$ cat src/rtl/keypad_scanner_pkg.sv
// keypad_scanner_pkg: key codes, key types and scanner state encodings shared with the calculator FSM
package keypad_scanner_pkg;
   localparam logic [3:0] A_BUT       = 4'hA;
   localparam logic [3:0] B_BUT       = 4'hB;
   localparam logic [3:0] C_BUT       = 4'hC;
   localparam logic [3:0] D_BUT       = 4'hD;
   localparam logic [3:0] NUMERAL_BUT = 4'hE;
   localparam logic [3:0] FN_BUT      = 4'hF;
   localparam logic       NUMBER      = 1'b1;
   localparam logic       SYMBOL      = 1'b0;
   localparam logic [1:0] SCAN        = 2'd0;
   localparam logic [1:0] PRESS_DB    = 2'd1;
   localparam logic [1:0] HELD        = 2'd2;
   localparam logic [1:0] RELEASE_DB  = 2'd3;
endpackage

$ cat src/rtl/keypad_scanner_input_sync.sv
// input_sync: 2-flop synchronizer of parameterized width
module input_sync #(
   parameter int WIDTH = 1
) (
   input  logic             clock,
   input  logic             reset,
   input  logic [WIDTH-1:0] d,
   output logic [WIDTH-1:0] q
);
   logic [WIDTH-1:0] meta;
   always_ff @(posedge clock or negedge reset)
      if (!reset) begin
         meta <= '0;
         q    <= '0;
      end else begin
         meta <= d;
         q    <= meta;
      end
endmodule

$ cat src/rtl/keypad_scanner.sv
// keypad_scanner: 4x4 keypad column scanner with press/release debounce and key decode
module keypad_scanner
   import keypad_scanner_pkg::*;
#(
   parameter int SCAN_DIV = 1000,
   parameter int DEBOUNCE = 20000
) (
   input  logic       clock,
   input  logic       reset,
   input  logic [1:0] row_result,
   input  logic       valid_out,
   output logic [1:0] col_selector,
   output logic [3:0] key,
   output logic       keytype,
   output logic       key_valid,
   output logic       number_signal,
   output logic       symbol_signal
);
   localparam logic [15:0] DIV_LAST = 16'(SCAN_DIV - 1);
   localparam logic [19:0] DB_LAST  = 20'(DEBOUNCE - 1);
   // nibble index = {row, col}
   localparam logic [63:0] KEY_MAP = {D_BUT, NUMERAL_BUT, 4'h0, FN_BUT,
                                      C_BUT, 4'h9, 4'h8, 4'h7,
                                      B_BUT, 4'h6, 4'h5, 4'h4,
                                      A_BUT, 4'h3, 4'h2, 4'h1};
   logic [1:0]  rst_sh;
   logic        rst_n;
   logic [1:0]  row_s, row_l, state;
   logic        vld_s;
   logic [15:0] div_cnt;
   logic [19:0] cnt;
   logic [3:0]  key_code;
   always_ff @(posedge clock or negedge reset)
      if (!reset) rst_sh <= '0;
      else        rst_sh <= {rst_sh[0], 1'b1};
   assign rst_n = rst_sh[1];
   input_sync #(.WIDTH(3)) u_sync (
      .clock (clock),
      .reset (rst_n),
      .d     ({valid_out, row_result}),
      .q     ({vld_s, row_s})
   );
   assign key_code      = KEY_MAP[{row_l, col_selector, 2'b00} +: 4];
   assign number_signal = state[1] & keytype;
   assign symbol_signal = state[1] & ~keytype;
   always_ff @(posedge clock or negedge rst_n)
      if (!rst_n) begin
         state        <= SCAN;
         col_selector <= '0;
         div_cnt      <= '0;
         cnt          <= '0;
         row_l        <= '0;
         key          <= '0;
         keytype      <= SYMBOL;
         key_valid    <= 1'b0;
      end else begin
         key_valid <= 1'b0;
         case (state)
            SCAN:
               if (div_cnt != DIV_LAST) div_cnt <= div_cnt + 16'd1;
               else begin
                  div_cnt <= '0;
                  if (vld_s) begin
                     row_l <= row_s;
                     cnt   <= '0;
                     state <= PRESS_DB;
                  end else col_selector <= col_selector + 2'd1;
               end
            PRESS_DB:
               if (!vld_s) begin
                  state        <= SCAN;
                  col_selector <= col_selector + 2'd1;
               end else if (row_s != row_l) begin
                  row_l <= row_s;
                  cnt   <= '0;
               end else begin
                  cnt <= cnt + 20'd1;
                  if (cnt == DB_LAST) begin
                     key       <= key_code;
                     keytype   <= (key_code <= 4'd9) ? NUMBER : SYMBOL;
                     key_valid <= 1'b1;
                     state     <= HELD;
                  end
               end
            HELD:
               if (!vld_s) begin
                  cnt   <= '0;
                  state <= RELEASE_DB;
               end
            default:
               if (vld_s) begin
                  cnt   <= '0;
                  state <= HELD;
               end else begin
                  cnt <= cnt + 20'd1;
                  if (cnt == DB_LAST) begin
                     state        <= SCAN;
                     col_selector <= col_selector + 2'd1;
                  end
               end
         endcase
      end
endmodule

$ cat config.mk
export PLATFORM = ihp-sg13g2
export DESIGN_NAME = keypad_scanner
export DESIGN_NICKNAME = d
export VERILOG_FILES = /design/src/rtl/keypad_scanner_pkg.sv /design/src/rtl/keypad_scanner_input_sync.sv /design/src/rtl/keypad_scanner.sv
export SDC_FILE = /design/constraint.sdc
export NUM_CORES = 1
export LEC_CHECK = 0
export BUFFER_PORTS_ARGS = -buffer_cell sg13g2_buf_2
export CAP_MARGIN = 30
export CORE_ASPECT_RATIO = 1.2
export CORE_MARGIN = 17
export CORE_UTILIZATION = 55
export CTS_BUF_LIST = sg13g2_buf_2 sg13g2_buf_4 sg13g2_buf_8
export DETAILED_ROUTE_END_ITERATION = 10
export PLACE_DENSITY = 0.74
export SLEW_MARGIN = 20
export SYNTH_ARGS = -nofsm -noshare
export SYNTH_HDL_FRONTEND = slang
export SYNTH_SLANG_ARGS = --single-unit
export TNS_END_PERCENT = 1
$ cat constraint.sdc
create_clock -name clock -period 5.13 [get_ports clock]
set_clock_uncertainty 0.2 [all_clocks]
set_input_delay 1.2825 -clock clock [delete_from_list [all_inputs] [get_ports clock]]
set_output_delay 1.2825 -clock clock [all_outputs]
set_load 0.005 [all_outputs]
After elaboration in Yosys (flattened, before gate mapping)
Cells that the tools add are included.
- logic and storage cells: 75
- register bits: 56
- muxes and demuxes: 32
- shift-type cells: 1
- reductions and logical operators: 9
- bitwise logic cells: 5
- eq/ne operators: 13
- $add $sub $neg: 3
- magnitude comparators: 1
- operator list (operator ; count):
    two-way mux 20 bit ; 6
    variable part select 64 x 7 -> 4 bit, first input constant ; 1
    one-hot mux 20 bit (3 select lines) ; 1
    two-way mux 2 bit ; 16
    adder 20 x 1 -> 20 bit, second input constant ; 1
    == test 20 x 15 -> 1 bit, second input constant ; 1
    adder 16 x 1 -> 16 bit, second input constant ; 1
    two-way mux 16 bit ; 1
    inequality test 16 x 10 -> 1 bit, second input constant ; 1
    one-hot mux 2 bit (3 select lines) ; 2
    AND reduction 4 bit ; 3
    inequality test 3 bit, second input constant ; 3
    inequality test 2 bit, second input constant ; 3
    AND reduction 6 bit ; 1
    two-way mux 1 bit ; 5
    AND reduction 5 bit ; 1
    less-or-equal comparator 4 bit, second input constant ; 1
    inequality test 2 x 1 -> 1 bit, second input constant ; 2
    one-hot mux 2 bit (2 select lines) ; 1
    nonzero test 4 bit ; 1
    inverter 1 bit ; 3
    nonzero test 3 bit ; 1
    adder 2 x 1 -> 2 bit, second input constant ; 1
    bitwise AND 1 bit ; 2
    other kinds (5) ; 5

Logic depth before layout (Yosys ltp)
- depth in word-level cells: 5
- depth in mapped cells: 7
- mapped depth without buffers: 5

Hierarchy
From an unflattened synthesis, not the netlist that was laid out.
- cell total of the unflattened synthesis: 304
- area total of the unflattened synthesis: 5232.5 um^2
- by module, submodules not included (module ; cells each ; area each (um^2) ; sequential area each (um^2) ; times used):
    keypad_scanner ; 298 ; 4938.6 ; 2449.4 ; 1
    input_sync ; 6 ; 293.9 ; 293.9 ; 1

Worst setup path after synthesis
Ideal clock, no wire load.
- path kind: reg-to-output
- start point: reg state[1]
- end point: out number_signal
- stages on the path, launching flop included: 3
- slack: 3182 ps
- required time: 3648 ps
- arrival time: 466 ps
- path buffers: 1
- cell sequence: dfrbpq_1 > buf_1 > and2_1
- word-level cells in the longest chain between the ends: 1
- RTL lines (what ; line ; RTL):
    start, declared ; keypad_scanner.sv:28 ; logic [1:0] row_s, row_l, state;
    start signal, assigned ; keypad_scanner.sv:48 ; state <= SCAN;
    start signal, assigned ; keypad_scanner.sv:66 ; state <= PRESS_DB;
    start signal, assigned ; keypad_scanner.sv:71 ; state <= SCAN;
    bitwise AND 1 bit ; keypad_scanner.sv:44 ; assign number_signal = state[1] & keytype;
    end, declared ; keypad_scanner.sv:16 ; output logic number_signal,
Every way passes these cells.

Worst setup path after layout
- start point: reg state[1]
- end point: out symbol_signal
- word-level cells in the longest chain between the ends: 1
- RTL lines (what ; line ; RTL):
    bitwise AND 1 bit ; keypad_scanner.sv:45 ; assign symbol_signal = state[1] & ~keytype;
    end, declared ; keypad_scanner.sv:17 ; output logic symbol_signal
Every way passes these cells.

==> impl_results.md <==
- Drt first pass iters: 4
- Clock transition at path regs: 0.05 ns
- Max-Cap Viols: 0
- Compound-Gate Fraction of Synth Area: 12.5%
- CP Launch Type: flop
- Worst-Skew Late Latency: 0.23 ns
- Tcrit/Tclk final: 44.9%
- Most frequent cells after synthesis: 56 x dfrbpq_1, 25 x a21oi_1, 24 x o21ai_1
- Unrepaired setup endpoints after global routing: no
- Rows: 27
- Leakage: 241 nW
- R2r endpoint: cnt[9]$_DFFE_PN0P_
- Die area: 17,300 um^2
- Max-fanout violation count: 0
- Busiest grt layer: Metal2
- Tap cells: 0
- Status: finished, violations left
- Via density: 6.71
- Register-to-Register Path Depth: 8
- CP endpoint kind: output pin
- Mapped Cells: 297
- Worst Setup SP: state[1]$_DFFE_PN0P_
- Slew of the pin with the lowest slew margin: 0.367 ns
- Pin count of the biggest net entering global routing: 9
- Combinational share of power: 1.6%
- CP Data Arrival Time: 0.82 ns
- WHS: -0.000270 ns
- CP Class: reg -> out
- Top_reg_cell synth: dfrbpq_1
- CP required: 3.65 ns
- Number of global-route vias before repair: 2,187
- Initial antenna violation count: 0
- Metal4 usage: 0.111%
- Initial core utilization: 57.8%
- Final nets: 339
- Pint: 656 uW
- Post-Syn Area: 5210 um^2
- RR Startpoint: cnt[0]$_DFFE_PN0P_
- Yosys warning count: 1
- Clock power share: 20.0%
- Final Max Slew Viols: 0
- Drt drc: 0
- Htree depth: 3
- Grt total ovfl: 0
- Count of state elements after synthesis: 56
- Metal3 Resource Use GR: 9.20%
- CP cell instances: buf_1, inv_1, nor2_1, buf_2
- Final setup viols: 0
- Share of layout cells above drive strength 1: 7.83%
- Fmax achieved: 0.434 GHz
- CP endpoint: symbol_signal
- CTS tree: built
- Post-DP Area: 5400 um^2
- Multiplexer area fraction after synthesis: 4.53%
- Pwr Density: 136 nW/um^2
- Sw Share: 12.8%
- ANT nets after route: 0
- Avg WL per Cell: 23.2 um
- Post-synth top area share: 52.7%
- Crit Path Max Fanout: 8
- Relative slew margins: 85.4%
- Total power: 753 uW
- Total Wirelength: 7710 um
- Clock Sinks: 56
- Die X-Extent: 123 um
- ANT cells: 0
- Clock Tree Buf Depth: 2
- Violations in the final reports: negative hold slack
- Pre-CTS setup slack: 3.08 ns
- Overall routing resource usage: 6.50%
- Die Height: 141 um
- Mean Syn Cell Area: 17.5 um^2
- Core area: 9010 um^2
- Net Count, Synth: 302
- IO buf count: 14
- Number of distinct library cells after synthesis: 31
- Cells after DPL: 322
- Sequential area share after synthesis: 52.7%
- Main combinational cell family by area after synthesis: simple AND/OR/NAND/NOR gates
- Top post-synthesis cells by area: dfrbpq_1 53%, mux2_1 4.5%, a21oi_1 4.4%
- Non-filler cells, final: 332
- First-pass GRT wire length: 13,100 um
- Setup Total Neg Slack: 0 ns
- Reg power frac: 78.4%
- Metal2 usage: 18.0%
- Count leader, synth: dfrbpq_1
- Routability Congestion: 0.470
- CTS Buf Count: 9
- Final Hold Viols: 1
- DPL Wire Length: 5830 um
- Root Buffer: buf_4
- VDD IR max: 0.00193 V
- Initial DRC count: 181
- Hold Path Class: reg -> reg
- Minimum clock period: 2.30 ns
- # IOs: 15
- Synth area leader: dfrbpq_1
- Worst stage delay on the critical path: 0.19 ns
- Final instance area: 5550 um^2
- Vias after detailed routing: 2,227
- Slowest stage cell, crit path: dfrbpq_1
- Area Overhead vs Synth: 6.59%
- PnR worst setup slack: 2.83 ns
- Switching power: 96.7 uW
- Postcts setup bufs: 0
- Simple-gate portion of the synthesized area: 22.3%
- Xor and xnor area share after synthesis: 4.74%
- Setup slack, reg-to-reg: 3.24 ns
how the worst min path moves through the flow:
stage	startpoint	slack (ns)	to	cells after the start
floorplan	rst_sh[0]$_DFF_PN0_	-0.02	rst_sh[1]$_DFF_PN0_	0
global placement	u_sync.meta[0]$_DFF_PN0_	-0.02	u_sync.q[0]$_DFF_PN0_	0
detailed placement	rst_sh[0]$_DFF_PN0_	-0.01	rst_sh[1]$_DFF_PN0_	0
CTS	u_sync.meta[1]$_DFF_PN0_	0.002	u_sync.q[1]$_DFF_PN0_	0
global route	u_sync.meta[2]$_DFF_PN0_	0.003	u_sync.q[2]$_DFF_PN0_	0
finish	u_sync.meta[1]$_DFF_PN0_	-0.0003	u_sync.q[1]$_DFF_PN0_	0
power groups by stage:
stage	logic (mW)	clock network [mW]	registers, mW
floorplan	0.00359	0	0.602
global placement	0.0116	0	0.598
detailed placement	0.0116	0	0.598
CTS	0.0121	0.157	0.590
global route	0.0137	0.172	0.589
finish	0.0121	0.151	0.590
per-stage QoR:
step           util [%]  hold WS, ns
2_1_floorplan         -      -0.0164
3_3_place_gp       59.9      -0.0163
3_5_place_dp       59.9      -0.0137
4_1_cts            61.6      0.00200
5_1_grt            61.6      0.00265
6_report           61.6    -0.000270
cell families after synthesis:
logic type / Yosys count
buffers and inverters: 24
multiplexers: 13
other: 1
AO/OA/AOI/OAI: 66
XOR/XNOR: 17
AND/OR/NAND/NOR: 120
flip-flops: 56
area by class of cell:
class	instances	area (um^2)
multi-input cells	216	2300
tie cells	1	7.26
repair buffers	37	303
clock buffers	9	131
flip-flops and latches	56	2740
fillers	459	3460
inverters	13	70.8
worst max-delay path: cells and delay by family (launching register included):
| family | cells | cell delay [ns] |
|---|---|---|
| buffers and inverters | 3 | 0.33 |
| flip-flops | 1 | 0.19 |
| AND/OR/NAND/NOR | 1 | 0.08 |
routing by layer:
metal | wire length (um) | vias up | share of wire (%)
Metal5 | 0 | - | 0
Metal4 | 188 | 0 | 2.4
Metal3 | 3120 | 43 | 41
Metal2 | 4400 | 1002 | 57
Metal1 | - | 1182 | -
cell usage in the layout (no fill, tap or decap), drive strengths merged:
master       instances
a22oi                8
o21ai               24
a21o                 5
dlygate4sd3          1
inv                 13
nor2b                3
nand3b               1
and4                 1
nand4                8
xor2                 6
nor2                18
or3                  8
nand3               13
dfrbpq              56
xnor2               11
nand2               19
buf                 45
or4                  7
tiehi                1
nor4                12
and2                 9
a221oi               3
and3                 1
or2                  6
nor3                 7
mux2                13
nand2b               7
a21oi               26
registers in the layout (all words and copies together), names as in the netlist:
register and count:
keytype 1, row_l 2, key_valid 1, cnt 20, div_cnt 16, col_selector 2, key 4, state 2
u_sync.q 3, u_sync.meta 3, rst_sh 2
repair_timing:
item | 4_1_cts | 5_1_grt
hold endpoints to repair | 1 | 0
hold buffers | 1 | 0
resized for setup | 0 | 0
Power figures use the tool's default switching activity.
